--- config.mk ---
export PLATFORM = ihp-sg13g2
export DESIGN_NAME = seq_divider
export DESIGN_NICKNAME = d
export VERILOG_FILES = /design/src/rtl/seq_divider_pkg.sv /design/src/rtl/seq_divider_div_step.sv /design/src/rtl/seq_divider.sv
export SDC_FILE = /design/constraint.sdc
export NUM_CORES = 1
export LEC_CHECK = 0
export BUFFER_PORTS_ARGS = -buffer_cell sg13g2_buf_1
export CAP_MARGIN = 30
export CORE_UTILIZATION = 40
export DETAILED_ROUTE_END_ITERATION = 12
export PLACE_DENSITY_LB_ADDON = 0.1
export SLEW_MARGIN = 40
export SYNTH_ARGS = -nofsm -noshare
export SYNTH_HDL_FRONTEND = slang
export SYNTH_SLANG_ARGS = --single-unit
--- constraint.sdc ---
create_clock -name clk -period 1.1 [get_ports clk]
set_input_delay 0.11 -clock clk [delete_from_list [all_inputs] [get_ports clk]]
set_output_delay 0.11 -clock clk [all_outputs]
set_load 0.05 [all_outputs]
--- src/rtl/seq_divider_pkg.sv ---
`default_nettype none
// ============================================================================
//  Module   : seq_divider_pkg
//  Purpose  : Shared state encoding, flag bit positions and flag-byte helper
//             for the sequential restoring divider.
//  Revision : 1.0 - initial release
// ============================================================================
package seq_divider_pkg;

    // Controller states; encodings match the rest of the ALU control logic
    typedef enum logic [1:0] {
        ST_IDLE = 2'd0,
        ST_RUN  = 2'd1,
        ST_DONE = 2'd2
    } state_t;

    // Flag byte bit positions, common to every ALU unit
    localparam int c_ZF_BIT = 0;
    localparam int c_CF_BIT = 1;
    localparam int c_OF_BIT = 2;
    localparam int c_NF_BIT = 3;

    // Assemble the flags byte {4'b0, NF, OF, CF, ZF} from its conditions
    function automatic logic [7:0] make_flags(
        input logic is_zero,
        input logic is_neg,
        input logic is_wide,
        input logic div_zero
    );
        logic [7:0] v_flags;
        v_flags           = 8'h00;
        v_flags[c_ZF_BIT] = is_zero;
        v_flags[c_CF_BIT] = is_wide;
        v_flags[c_OF_BIT] = div_zero;
        v_flags[c_NF_BIT] = is_neg;
        return v_flags;
    endfunction

endpackage
`default_nettype wire

--- src/rtl/seq_divider_div_step.sv ---
`default_nettype none
// ============================================================================
//  Module   : seq_divider_div_step
//  Purpose  : One restoring-division iteration: compare the shifted partial
//             remainder with the divisor, subtract when it fits.
//  Revision : 1.0 - initial release
// ============================================================================
module seq_divider_div_step #(
    parameter int VW = 4
) (
    input  logic [VW:0]   p,
    input  logic [VW-1:0] divisor,
    output logic [VW-1:0] partial_next,
    output logic          q_bit
);

    logic [VW-1:0] w_diff;

    // When the subtraction is taken the true result is below the divisor, so
    // the low VW bits of the modular difference are the exact remainder.
    assign q_bit        = (p >= {1'b0, divisor});
    assign w_diff       = p[VW-1:0] - divisor;
    assign partial_next = q_bit ? w_diff : p[VW-1:0];

endmodule
`default_nettype wire

--- src/rtl/seq_divider.sv ---
`default_nettype none
// ============================================================================
//  Module   : seq_divider
//  Purpose  : Multi-cycle unsigned restoring divider, one quotient bit per
//             clock, with start/busy/done handshake and ALU-style flags.
//  Revision : 1.0 - initial release
// ============================================================================
module seq_divider #(
    parameter int DW = 8,
    parameter int VW = 4
) (
    input  logic          clk,
    input  logic          rst,
    input  logic          start,
    input  logic [DW-1:0] dividend,
    input  logic [VW-1:0] divisor,
    output logic          busy,
    output logic          done,
    output logic [DW-1:0] quot,
    output logic [VW-1:0] rem,
    output logic [7:0]    flags
);

    import seq_divider_pkg::*;

    localparam int                c_CW        = (DW > 1) ? $clog2(DW) : 1;
    localparam logic [c_CW-1:0]   c_LAST_ITER = c_CW'(DW - 1);
    localparam logic [DW-1:0]     c_OP_MAX    = DW'((1 << VW) - 1);
    localparam logic [DW-1:0]     c_DBZ_QUOT  = '1;

    state_t          r_state;
    logic [DW-1:0]   r_shift;
    logic [VW-1:0]   r_divisor;
    // The working remainder is VW+1 bits wide only transiently (w_p); what is
    // kept between iterations is always below the divisor and fits VW bits.
    logic [VW-1:0]   r_partial;
    logic [c_CW-1:0] r_count;

    logic [VW:0]     w_p;
    logic [VW-1:0]   w_partial_next;
    logic            w_q_bit;
    logic [DW-1:0]   w_quot_next;
    logic [7:0]      w_flags_next;
    logic [7:0]      w_dbz_flags;

    assign w_p          = {r_partial, r_shift[DW-1]};
    assign w_quot_next  = {r_shift[DW-2:0], w_q_bit};
    assign w_flags_next = make_flags(w_quot_next == '0, w_quot_next[DW-1],
                                     w_quot_next > c_OP_MAX, 1'b0);
    assign w_dbz_flags  = make_flags(c_DBZ_QUOT == '0, c_DBZ_QUOT[DW-1],
                                     c_DBZ_QUOT > c_OP_MAX, 1'b1);

    seq_divider_div_step #(
        .VW (VW)
    ) u_div_step (
        .p            (w_p),
        .divisor      (r_divisor),
        .partial_next (w_partial_next),
        .q_bit        (w_q_bit)
    );

    // Controller, datapath registers and registered result outputs
    always_ff @(posedge clk) begin
        if (rst) begin
            r_state   <= ST_IDLE;
            r_shift   <= '0;
            r_divisor <= '0;
            r_partial <= '0;
            r_count   <= '0;
            busy      <= 1'b0;
            done      <= 1'b0;
            quot      <= '0;
            rem       <= '0;
            flags     <= 8'h00;
        end else begin
            case (r_state)
                ST_IDLE, ST_DONE: begin
                    busy <= 1'b0;
                    done <= 1'b0;
                    if (start) begin
                        r_shift   <= dividend;
                        r_divisor <= divisor;
                        r_partial <= '0;
                        r_count   <= c_LAST_ITER;
                        if (divisor == '0) begin
                            // Divide by zero resolves immediately, no iteration
                            r_state <= ST_DONE;
                            done    <= 1'b1;
                            quot    <= c_DBZ_QUOT;
                            rem     <= '0;
                            flags   <= w_dbz_flags;
                        end else begin
                            r_state <= ST_RUN;
                            busy    <= 1'b1;
                        end
                    end else begin
                        r_state <= ST_IDLE;
                    end
                end
                ST_RUN: begin
                    r_shift   <= w_quot_next;
                    r_partial <= w_partial_next;
                    r_count   <= r_count - 1'b1;
                    if (r_count == '0) begin
                        r_state <= ST_DONE;
                        busy    <= 1'b0;
                        done    <= 1'b1;
                        quot    <= w_quot_next;
                        rem     <= w_partial_next;
                        flags   <= w_flags_next;
                    end
                end
                default: begin
                    r_state <= ST_IDLE;
                    busy    <= 1'b0;
                    done    <= 1'b0;
                end
            endcase
        end
    end

endmodule
`default_nettype wire

==> results of run 1 <==
-- logic make-up (layout without fill, tap and decap cells) --
kind of cell,Yosys count,after routing
flip-flops,36,36
AO/OA/AOI/OAI,42,42
multiplexers,8,8
XOR/XNOR,2,2
AND/OR/NAND/NOR,128,128
buffers and inverters,22,99
other,2,40
-- worst register-to-register path: cells and delay by family (launching register included) --
family                 cells  stage delay [ps]
AO/OA/AOI/OAI              3              330
flip-flops                 1              200
buffers and inverters      2              200
multiplexers               1              180
AND/OR/NAND/NOR            1               90
-- layer usage --
| layer | part of all wire (%) | track usage [%] |
|---|---|---|
| Metal4 | 1.9 | 0 |
| Metal2 | 52 | 14.7 |
| Metal3 | 46 | 9.97 |
| Metal5 | 0 | 0 |
-- registers in the layout (all words and copies together) (netlist names) --
| signal | count |
|---|---|
| busy | 1 |
| done | 1 |
| flags | 4 |
| quot | 7 |
| r_count | 3 |
| r_divisor | 4 |
| r_partial | 4 |
| r_shift | 8 |
| rem | 4 |
-- how the worst max path moves through the flow --
stage	start	to	slack (ps)	depth (start not counted)
2_1_floorplan	busy	flags[3]	0.2	5
3_3_place_gp	busy	rem[3]	-30	6
3_5_place_dp	busy	rem[3]	-20	6
4_1_cts	busy	quot[6]	8	7
5_1_grt	r_divisor[1]	rem[0]	-70	7
6_report	r_divisor[1]	rem[0]	-20	7
-- layout make-up --
class | instances | area [um^2] | area share (%)
clock buffer | 9 | 131 | 2.81
sequential | 36 | 1780 | 38.2
clock inverter | 4 | 21.8 | 0.468
timing repair buffer | 82 | 662 | 14.2
multi-input combinational | 180 | 1750 | 37.6
inverter | 4 | 21.8 | 0.468
tie | 40 | 290 | 6.24
-- cells in the final DEF (no fill, tap or decap), drive strengths merged, types with 4 or more instances in the layout --
cell / synthesis / routed
buf: 18 / 91
tiehi: 1 / 36
dfrbpq: 36 / 36
nand2: 33 / 33
nor2: 28 / 28
a21oi: 18 / 18
o21ai: 14 / 14
nor3: 14 / 14
nand2b: 11 / 11
nor2b: 11 / 11
inv: 4 / 8
or2: 8 / 8
mux2: 8 / 8
nand3: 6 / 6
nor4: 5 / 5
a22oi: 4 / 4
tielo: 1 / 4
-- what timing repair did --
item / CTS / global route
pin swaps: 0 / 8
setup buffers: 2 / 9
setup endpoints to repair: 1 / 17
resized for setup: 1 / 21
-- power groups by stage --
stage	logic [mW]	registers [mW]	clock network [mW]
2_1_floorplan	0.265	2.00	0
3_3_place_gp	0.449	1.95	0
3_5_place_dp	0.452	1.95	0
4_1_cts	0.458	1.93	0.644
5_1_grt	0.536	1.94	0.705
6_report	0.482	1.93	0.612
-- through the flow --
step	instances	total power, mW	utilization [%]
floorplan	278	2.26	-
global route	355	3.18	51.6
finish	355	3.03	51.6
global placement	331	2.40	48.1
detailed placement	331	2.40	48.1
CTS	346	3.03	50.0
==> summary.txt, run 1 <==
Yosys
  • Post-synth top area cell: dfrbpq_1
  • Mux cell area share after synthesis: 4.09%
  • Largest family of logic cells by synthesized area: simple AND/OR/NAND/NOR gates
  • Synthesis-stage register bit count: 36
  • Post-synthesis sequential area ratio: between 40% and 50%
  • Commonest cells in the netlist: dfrbpq_1, nand2_1, nor2_1, a21oi_1, o21ai_1
  • Compound-Gate Fraction of Synth Area: 11.3%
  • Netlist cell types: 33
  • Yosys top cell area share: 47.9%
  • Mapped Area: 3680 um^2
  • Warnings, synthesis: 1
  • Xor/xnor cell area share of the yosys netlist: 0.789%
  • Count leader, synth: dfrbpq_1
  • Post-synth top flop: dfrbpq_1
  • Simple-Gate Fraction of Synth Area: 30.4%
  • Syn Area/Cell: 15.3 um^2
  • Leading post-synthesis cells by cell area: dfrbpq_1, nand2_1, nor2_1, a21oi_1, o21ai_1
  • Synthesized instance count: between 200 and 250

Route
  • Via density: between 5 and 6
  • Detailed Routing Iterations Pass 1: 4
  • Post-Route WL: 7180 um
  • Via Count: between 1,500 and 2,000
  • Metal4 wire len: 137 um
  • DRT antenna net count: 0
  • DRC viols: 0
  • DR iter-0 viols: slightly below 70
  • Routed Metal2 length: 3710 um
  • Metal3 WL post-DR: roughly 3300 um
  • Avg WL per Cell: 20.2 um

Timing
  • Setup Viol. Count Final: 2
  • Part of the cycle the worst path needs: 101%
  • Unrepaired setup endpoints after global routing: yes
  • Fin worst setup slack: -16.2 ps
  • Worst hold margin: 76.5 ps
  • Clk_skew: 3.84 ps
  • Final Hold Fails: 0
  • Fmax: 0.896 GHz
  • Post-route setup TNS: -22.4 ps
  • Max-fanout violation count: 0
  • Max_slew headroom: 90.9%
  • Fin. max-slew vios: 0
  • Actual slew at the worst max-slew pin: around 230 ps
  • Minimum clock period: 1120 ps

Setup path
  • WP buf/inv: 2
  • Max stage delay on crit path: 200 ps
  • Delay-heaviest family, CP: compound AO/OA/AOI/OAI gates
  • Reg2Reg Depth: 7
  • Critical path data required time: between 1000 and 1500 ps
  • Kind of critical path: flip-flop to flip-flop
  • CP Cell Sequence: nand2b_1, a21o_2, buf_1, a221oi_1, buf_2, mux2_2, o21ai_1
  • Crit start category: flip-flop
  • Critical R2R Launch: r_divisor[1]
  • Worst R2R Setup Slack: -20 ps
  • Capture point of the worst reg-to-reg path: rem[0]
  • CP arrival: 1220 ps
  • Critical Path Slowest Stage Cell: dfrbpq_2
  • Critical Path Sink Type: flip-flop
  • Crit-path max FO: 4

Die
  • Row cnt: 25
  • Area of the die: 17,100 um^2
  • Core ar.: 9030 um^2
  • Die Y: 131 um
  • IO Count: 37
  • DIE WIDTH: 131 um
  • Tapcells: 0
  • Initial core utilization: between 40% and 50%

Run status
  • Failing checks: negative setup slack
  • Status: finished with violations

Global route
  • First-pass GRT wire length: ~12,000 um
  • Pin count of the biggest net entering global routing: 9
  • Total grt overflow: 0
  • Vias in the first global route: 1,936
  • Initial antenna violation count: 0
  • Total global-route track usage: 6.02%

Clock network
  • Clock latency at the later pin of the worst-skew pair: 220 ps
  • Sink Count: 36
  • Clk pin slew, worst setup/hold paths: 40 ps
  • Root Driver: buf_4
  • Clock H-tree levels: 3
  • CTS Buffer Depth: 2
  • CTS tree: built
  • Hold-fix buffers at CTS: 0
  • CTS Buf Count: 9

Pwr
  • Worst VDD drop: 6.14 mV
  • Net Sw Frac: 20.9%
  • Flop pwr share: 63.9%
  • Combinational power share: about 16%
  • PD cells: roughly 650 nW/um^2
  • Leak: 282 nW
  • Internal power: 2.39 mW
  • Net switching power: 634 uW
  • Power share of the clock group: around a fifth

Hold path
  • Hold Path Depth: 3
  • Hold Crit Class: primary input to flip-flop
  • WHS Endpoint: r_divisor[1]
  • Min-delay src: divisor[1]

Placed design
  • PortBufs: 32
  • Routability cong.: about 0.48
  • DP Area: 4340 um^2
  • Hpwl dp: 5730 um
  • Dpl ws: -17.2 ps

Layout
  • Share of cells above drive strength 1: ~14%
  • Layout area overhead: 26.4%
  • Post-layout nets: 368
  • Design Area, Final: 4650 um^2
  • Fillers: 576
  • Antenna diode count: 0

Run
  • MaxCap Viol Count: 0
No activity file was read; power rests on OpenSTA's default activity.
==> inputs of run 2 (changes only) <==
- BUFFER_PORTS_ARGS: -buffer_cell sg13g2_buf_1 -> unset
- DONT_BUFFER_PORTS: unset -> 1
==> summary.txt, run 2 (synthesis results as in run 1) <==
Placed design
  • Dpl ws: -0.487 ps
  • DP Area: 4040 um^2
  • Routability cong.: 0.476
  • Hpwl dp: around 5400 um
  • PortBufs: 0
  • Placed cells: 293

Run status
  • Status: finished with violations
  • Failing checks: negative hold slack

Die
  • Die Y: around 130 um
  • Initial core utilization: about 41%
  • Core ar.: 9030 um^2
  • DIE WIDTH: 131 um
  • Row cnt: 25
  • Tapcells: 0
  • Area of the die: roughly 17,000 um^2
  • IO Count: 37

Route
  • Metal3 WL post-DR: 3240 um
  • DR iter-0 viols: 69
  • Routed Metal2 length: between 3000 and 4000 um
  • Max Used Layer: Metal4
  • DRC viols: 0
  • Avg WL per Cell: about 22 um
  • Detailed Routing Iterations Pass 1: 4
  • Post-Route WL: 7050 um
  • DRT antenna net count: 0
  • Via density: 5.51
  • Via Count: between 1,500 and 2,000
  • Metal4 wire len: 10 um

Layout
  • Share of cells above drive strength 1: 11.3%
  • Antenna diode count: 0
  • Design Area, Final: 4320 um^2
  • Final cell count without fillers: 318
  • Finished Core Util: 47.9%
  • Commonest cells after routing, fill and taps aside: tiehi, buf_1, nand2_1, dfrbpq_1, nor2_1
  • Post-layout nets: 331
  • Layout area overhead: 17.3%
  • Fillers: roughly 570
  • Largest registers: r_shift: 8 flops, quot: 7 flops
  • Max FFs per register: 8
  • Top reg by flops: r_shift

Clock network
  • Root Driver: buf_4
  • Clock H-tree levels: 3
  • CTS Buffer Depth: 2
  • CTS tree: built
  • Sink Count: 36
  • Clk pin slew, worst setup/hold paths: 40 ps
  • CTS Buf Count: 9
  • Clock latency at the later pin of the worst-skew pair: 230 ps

Setup path
  • Reg2Reg Depth: 6
  • Crit-path max FO: 6
  • Kind of critical path: flip-flop to flip-flop
  • Critical R2R Launch: r_divisor[1]
  • Critical Path Sink Type: flip-flop
  • Capture point of the worst reg-to-reg path: rem[0]
  • Critical path data required time: 1200 ps
  • CP arrival: 1160 ps
  • Worst R2R Setup Slack: 40 ps
  • Crit start category: flip-flop

Timing
  • Minimum clock period: 1060 ps
  • Unrepaired setup endpoints after global routing: yes
  • Final Hold Fails: 22
  • Actual slew at the worst max-slew pin: 422 ps
  • Fmax: 0.947 GHz
  • Clk_skew: between 4 and 5 ps
  • Fin worst setup slack: 43.5 ps
  • Part of the cycle the worst path needs: 96.0%
  • Worst hold margin: -64.0 ps
  • Fin. max-slew vios: 0
  • Setup Viol. Count Final: 0
  • Max_slew headroom: between 80% and 90%
  • Max-fanout violation count: 0

Pwr
  • Worst VDD drop: 9.18 mV
  • PD cells: between 600 and 700 nW/um^2
  • Total power draw: about 3.0 mW
  • Leak: 306 nW

Hold path
  • WHS Endpoint: r_divisor[1]
  • Hold Crit Class: primary input to flip-flop
  • Min-delay src: rst
  • Hold Path Depth: 1

Global route
  • First-pass GRT wire length: 11,000 um
  • Vias in the first global route: 1,747
  • Total grt overflow: 0
  • Pin count of the biggest net entering global routing: 32
  • Initial antenna violation count: 0
  • Total global-route track usage: 5.84%

Run
  • MaxCap Viol Count: 0
==> run 2: what timing repair did <==
action	in CTS	in global routing
pin swaps	1	8
setup buffers	0	12
gates cloned	0	0
gates resized for setup	4	9
endpoints found under the setup margin	4	20
hold endpoints to repair	22	22
==> run 2: through the flow <==
step | hold slack, ps | setup TNS [ps]
floorplan | 216 | 0
global placement | 179 | 0
detailed placement | 180 | -0.487
CTS | -61.8 | 0
global route | -55.1 | -56.5
finish | -64.0 | 0
==> run 2: how the worst max path moves through the flow <==
stage | endpoint | cells past startpoint | start | slack, ps
6_report | rem[0] | 6 | r_divisor[1] | 40
5_1_grt | rem[0] | 6 | r_partial[2] | -20
4_1_cts | rem[0] | 5 | r_partial[0] | 3
3_5_place_dp | rem[0] | 5 | r_partial[2] | -0.5
3_3_place_gp | r_count[2] | 5 | busy | 20
2_1_floorplan | flags[3] | 5 | busy | 0.2
==> run 2: area by class of cell <==
class | instances | area [um^2] | area share, %
repair buffers | 45 | 343 | 7.94
tie cells | 40 | 290 | 6.72
clock buffers | 9 | 131 | 3.02
inverters | 4 | 21.8 | 0.504
clock inverters | 4 | 21.8 | 0.504
multi-input cells | 180 | 1740 | 40.3
flip-flops and latches | 36 | 1770 | 41.0
==> run 2: power breakdown <==
group          internal [mW]  switching (mW)
Clock                  0.311           0.320
Sequential              1.89          0.0847
Combinational          0.154           0.225
==> run 2: worst max-delay path, stage by stage (launching register included) <==
cell and delay (ps):
dfrbpq_2 190, nand2b_1 80, a21o_2 170, a221oi_1 140, buf_2 120, mux2_2 180
o21ai_1 40
==> run 2: layer usage <==
metal | global-route usage (%) | vias to the layer above
Metal1 | - | 954
Metal4 | 0 | 0
Metal5 | 0 | -
Metal3 | 9.40 | 6
Metal2 | 14.6 | 793
==> inputs of run 3 (changes only) <==
- clock period: 1.1 -> 1.05 ns (I/O delays scaled with it)
==> summary.txt, run 3 (synthesis results as in run 1) <==
Timing
  • Actual slew at the worst max-slew pin: 246 ps
  • Post-route setup TNS: -23.7 ps
  • Minimum clock period: 1070 ps
  • Clk_skew: 5.84 ps
  • Unrepaired setup endpoints after global routing: yes
  • Fmax: 0.931 GHz
  • Fin. max-slew vios: 0
  • Part of the cycle the worst path needs: 102%
  • Fin worst setup slack: -23.7 ps
  • Setup Viol. Count Final: 1
  • Worst hold margin: 26.1 ps
  • Final Hold Fails: 0
  • Max-fanout violation count: 0
  • Max_slew headroom: 90.2%

Run status
  • Failing checks: negative setup slack
  • Status: finished with violations

Die
  • DIE WIDTH: 131 um
  • Initial core utilization: 40.8%
  • IO Count: 37
  • Tapcells: 0
  • Row cnt: 25
  • Core ar.: 9030 um^2
  • Die Y: 131 um
  • Area of the die: 17,100 um^2

Hold path
  • Min-delay src: rst
  • Hold Crit Class: primary input to flip-flop
  • WHS Endpoint: r_partial[1]
  • Hold Path Depth: 2

Clock network
  • CTS tree: built
  • CTS Buf Count: 9
  • Root Driver: buf_4
  • Clock latency at the later pin of the worst-skew pair: 230 ps
  • CTS Buffer Depth: 2
  • Clock H-tree levels: 3
  • Sink Count: 36
  • Clk pin slew, worst setup/hold paths: 40 ps

Layout
  • Sequential cell area: roughly 1800 um^2
  • Top reg by flops: r_shift
  • Commonest cells after routing, fill and taps aside: buf_1, tiehi, nand2_1, dfrbpq_1, nor2_1
  • Design Area, Final: 4670 um^2
  • Multi-input logic area: 1740 um^2
  • Layout area overhead: 26.9%
  • Largest registers: r_shift: 8 flops, quot: 7 flops
  • Max FFs per register: 8
  • Fillers: 553
  • Post-layout nets: 355
  • Share of cells above drive strength 1: roughly 14%
  • Antenna diode count: 0
  • Commonest non-fill, non-tap cell in the layout: buf_1
  • Finished Core Util: 51.8%

Route
  • DRC viols: 0
  • Avg WL per Cell: 21.9 um
  • Via density: 5.35
  • Detailed Routing Iterations Pass 1: 4
  • DR iter-0 viols: 97
  • Post-Route WL: around 7600 um
  • DRT antenna net count: 0
  • Via Count: ~1,800

Setup path
  • Critical path data required time: 1160 ps
  • Reg2Reg Depth: 6
  • Critical R2R Launch: r_divisor[1]
  • CP arrival: 1190 ps
  • Worst R2R Setup Slack: -20 ps
  • Max stage delay on crit path: 190 ps
  • Critical Path Sink Type: flip-flop
  • CP Cell Sequence: nand2b_1, a21o_2, buf_8, or2_1, a221oi_1, a21o_1
  • Kind of critical path: flip-flop to flip-flop
  • Crit start category: flip-flop
  • Critical Path Slowest Stage Cell: dfrbpq_2
  • Capture point of the worst reg-to-reg path: rem[3]
  • Crit-path max FO: 6

Global route
  • First-pass GRT wire length: 11,600 um
  • Initial antenna violation count: 0
  • Total grt overflow: 0
  • Pin count of the biggest net entering global routing: 23
  • Vias in the first global route: ~1,900
  • Total global-route track usage: between 6 and 7%

Placed design
  • Hpwl dp: 5500 um
  • DP Area: 4250 um^2
  • Dpl ws: -16.3 ps
  • PortBufs: 0
  • Routability cong.: around 0.48

Pwr
  • Worst VDD drop: 6.30 mV
  • Leak: 288 nW
  • PD cells: 692 nW/um^2

Run
  • MaxCap Viol Count: 0
[run 3: cell types whose count changed in the layout (fill, tap and decap cells not counted), sizes merged]
cell and change:
dlygate4sd3 +5, buf +22
[run 3: power by group]
group	total (mW)	switching, mW	internal (mW)
sequential	2.04	0.0575	1.98
clock	0.693	0.335	0.357
combinational	0.504	0.291	0.213
total	3.23	0.684	2.55
[run 3: worst max-delay path by stage]
stage	startpoint	endpoint	cells past startpoint
after floorplan	r_partial[2]	rem[0]	5
after global placement	r_divisor[1]	rem[3]	6
after detailed placement	r_partial[2]	rem[0]	5
after CTS	r_divisor[1]	rem[3]	6
after global routing	r_partial[1]	flags[0]	6
final	r_divisor[1]	rem[3]	6
[run 3: layer usage]
layer,track usage (%),up-vias,wire [um]
Metal2,15.8,809,4050
Metal3,9.75,28,3350
Metal4,0,0,154
Metal1,-,1009,-
Metal5,0,-,0
[run 3: what timing repair did]
item | CTS | global route
hold buffers | 5 | 0
setup buffers | 3 | 7
endpoints found under the setup margin | 4 | 16
pin swaps | 3 | 17
resized for setup | 2 | 20
endpoints found under the hold margin | 22 | 0
[run 3: layout make-up]
cell class                 count  area share (%)
clock buffer                  12            3.26
clock inverter                 4           0.466
multi-input combinational    180            37.3
timing repair buffer          69            14.3
tie                           40            6.21
sequential                    36            38.1
inverter                       4           0.466
[run 3: metrics by stage]
step | power, mW | std cells
after floorplan | 2.37 | 278
after global placement | 2.50 | 311
after detailed placement | 2.50 | 311
after CTS | 3.23 | 335
after global routing | 3.39 | 345
final | 3.23 | 345
[run 3: critical path, delay by kind of cell, from the launching register on]
family | cells | cell delay (ps)
buffers and inverters | 1 | 90
DFF | 1 | 190
AOI/OAI and AO/OA | 3 | 480
and+or+nand+nor | 2 | 200
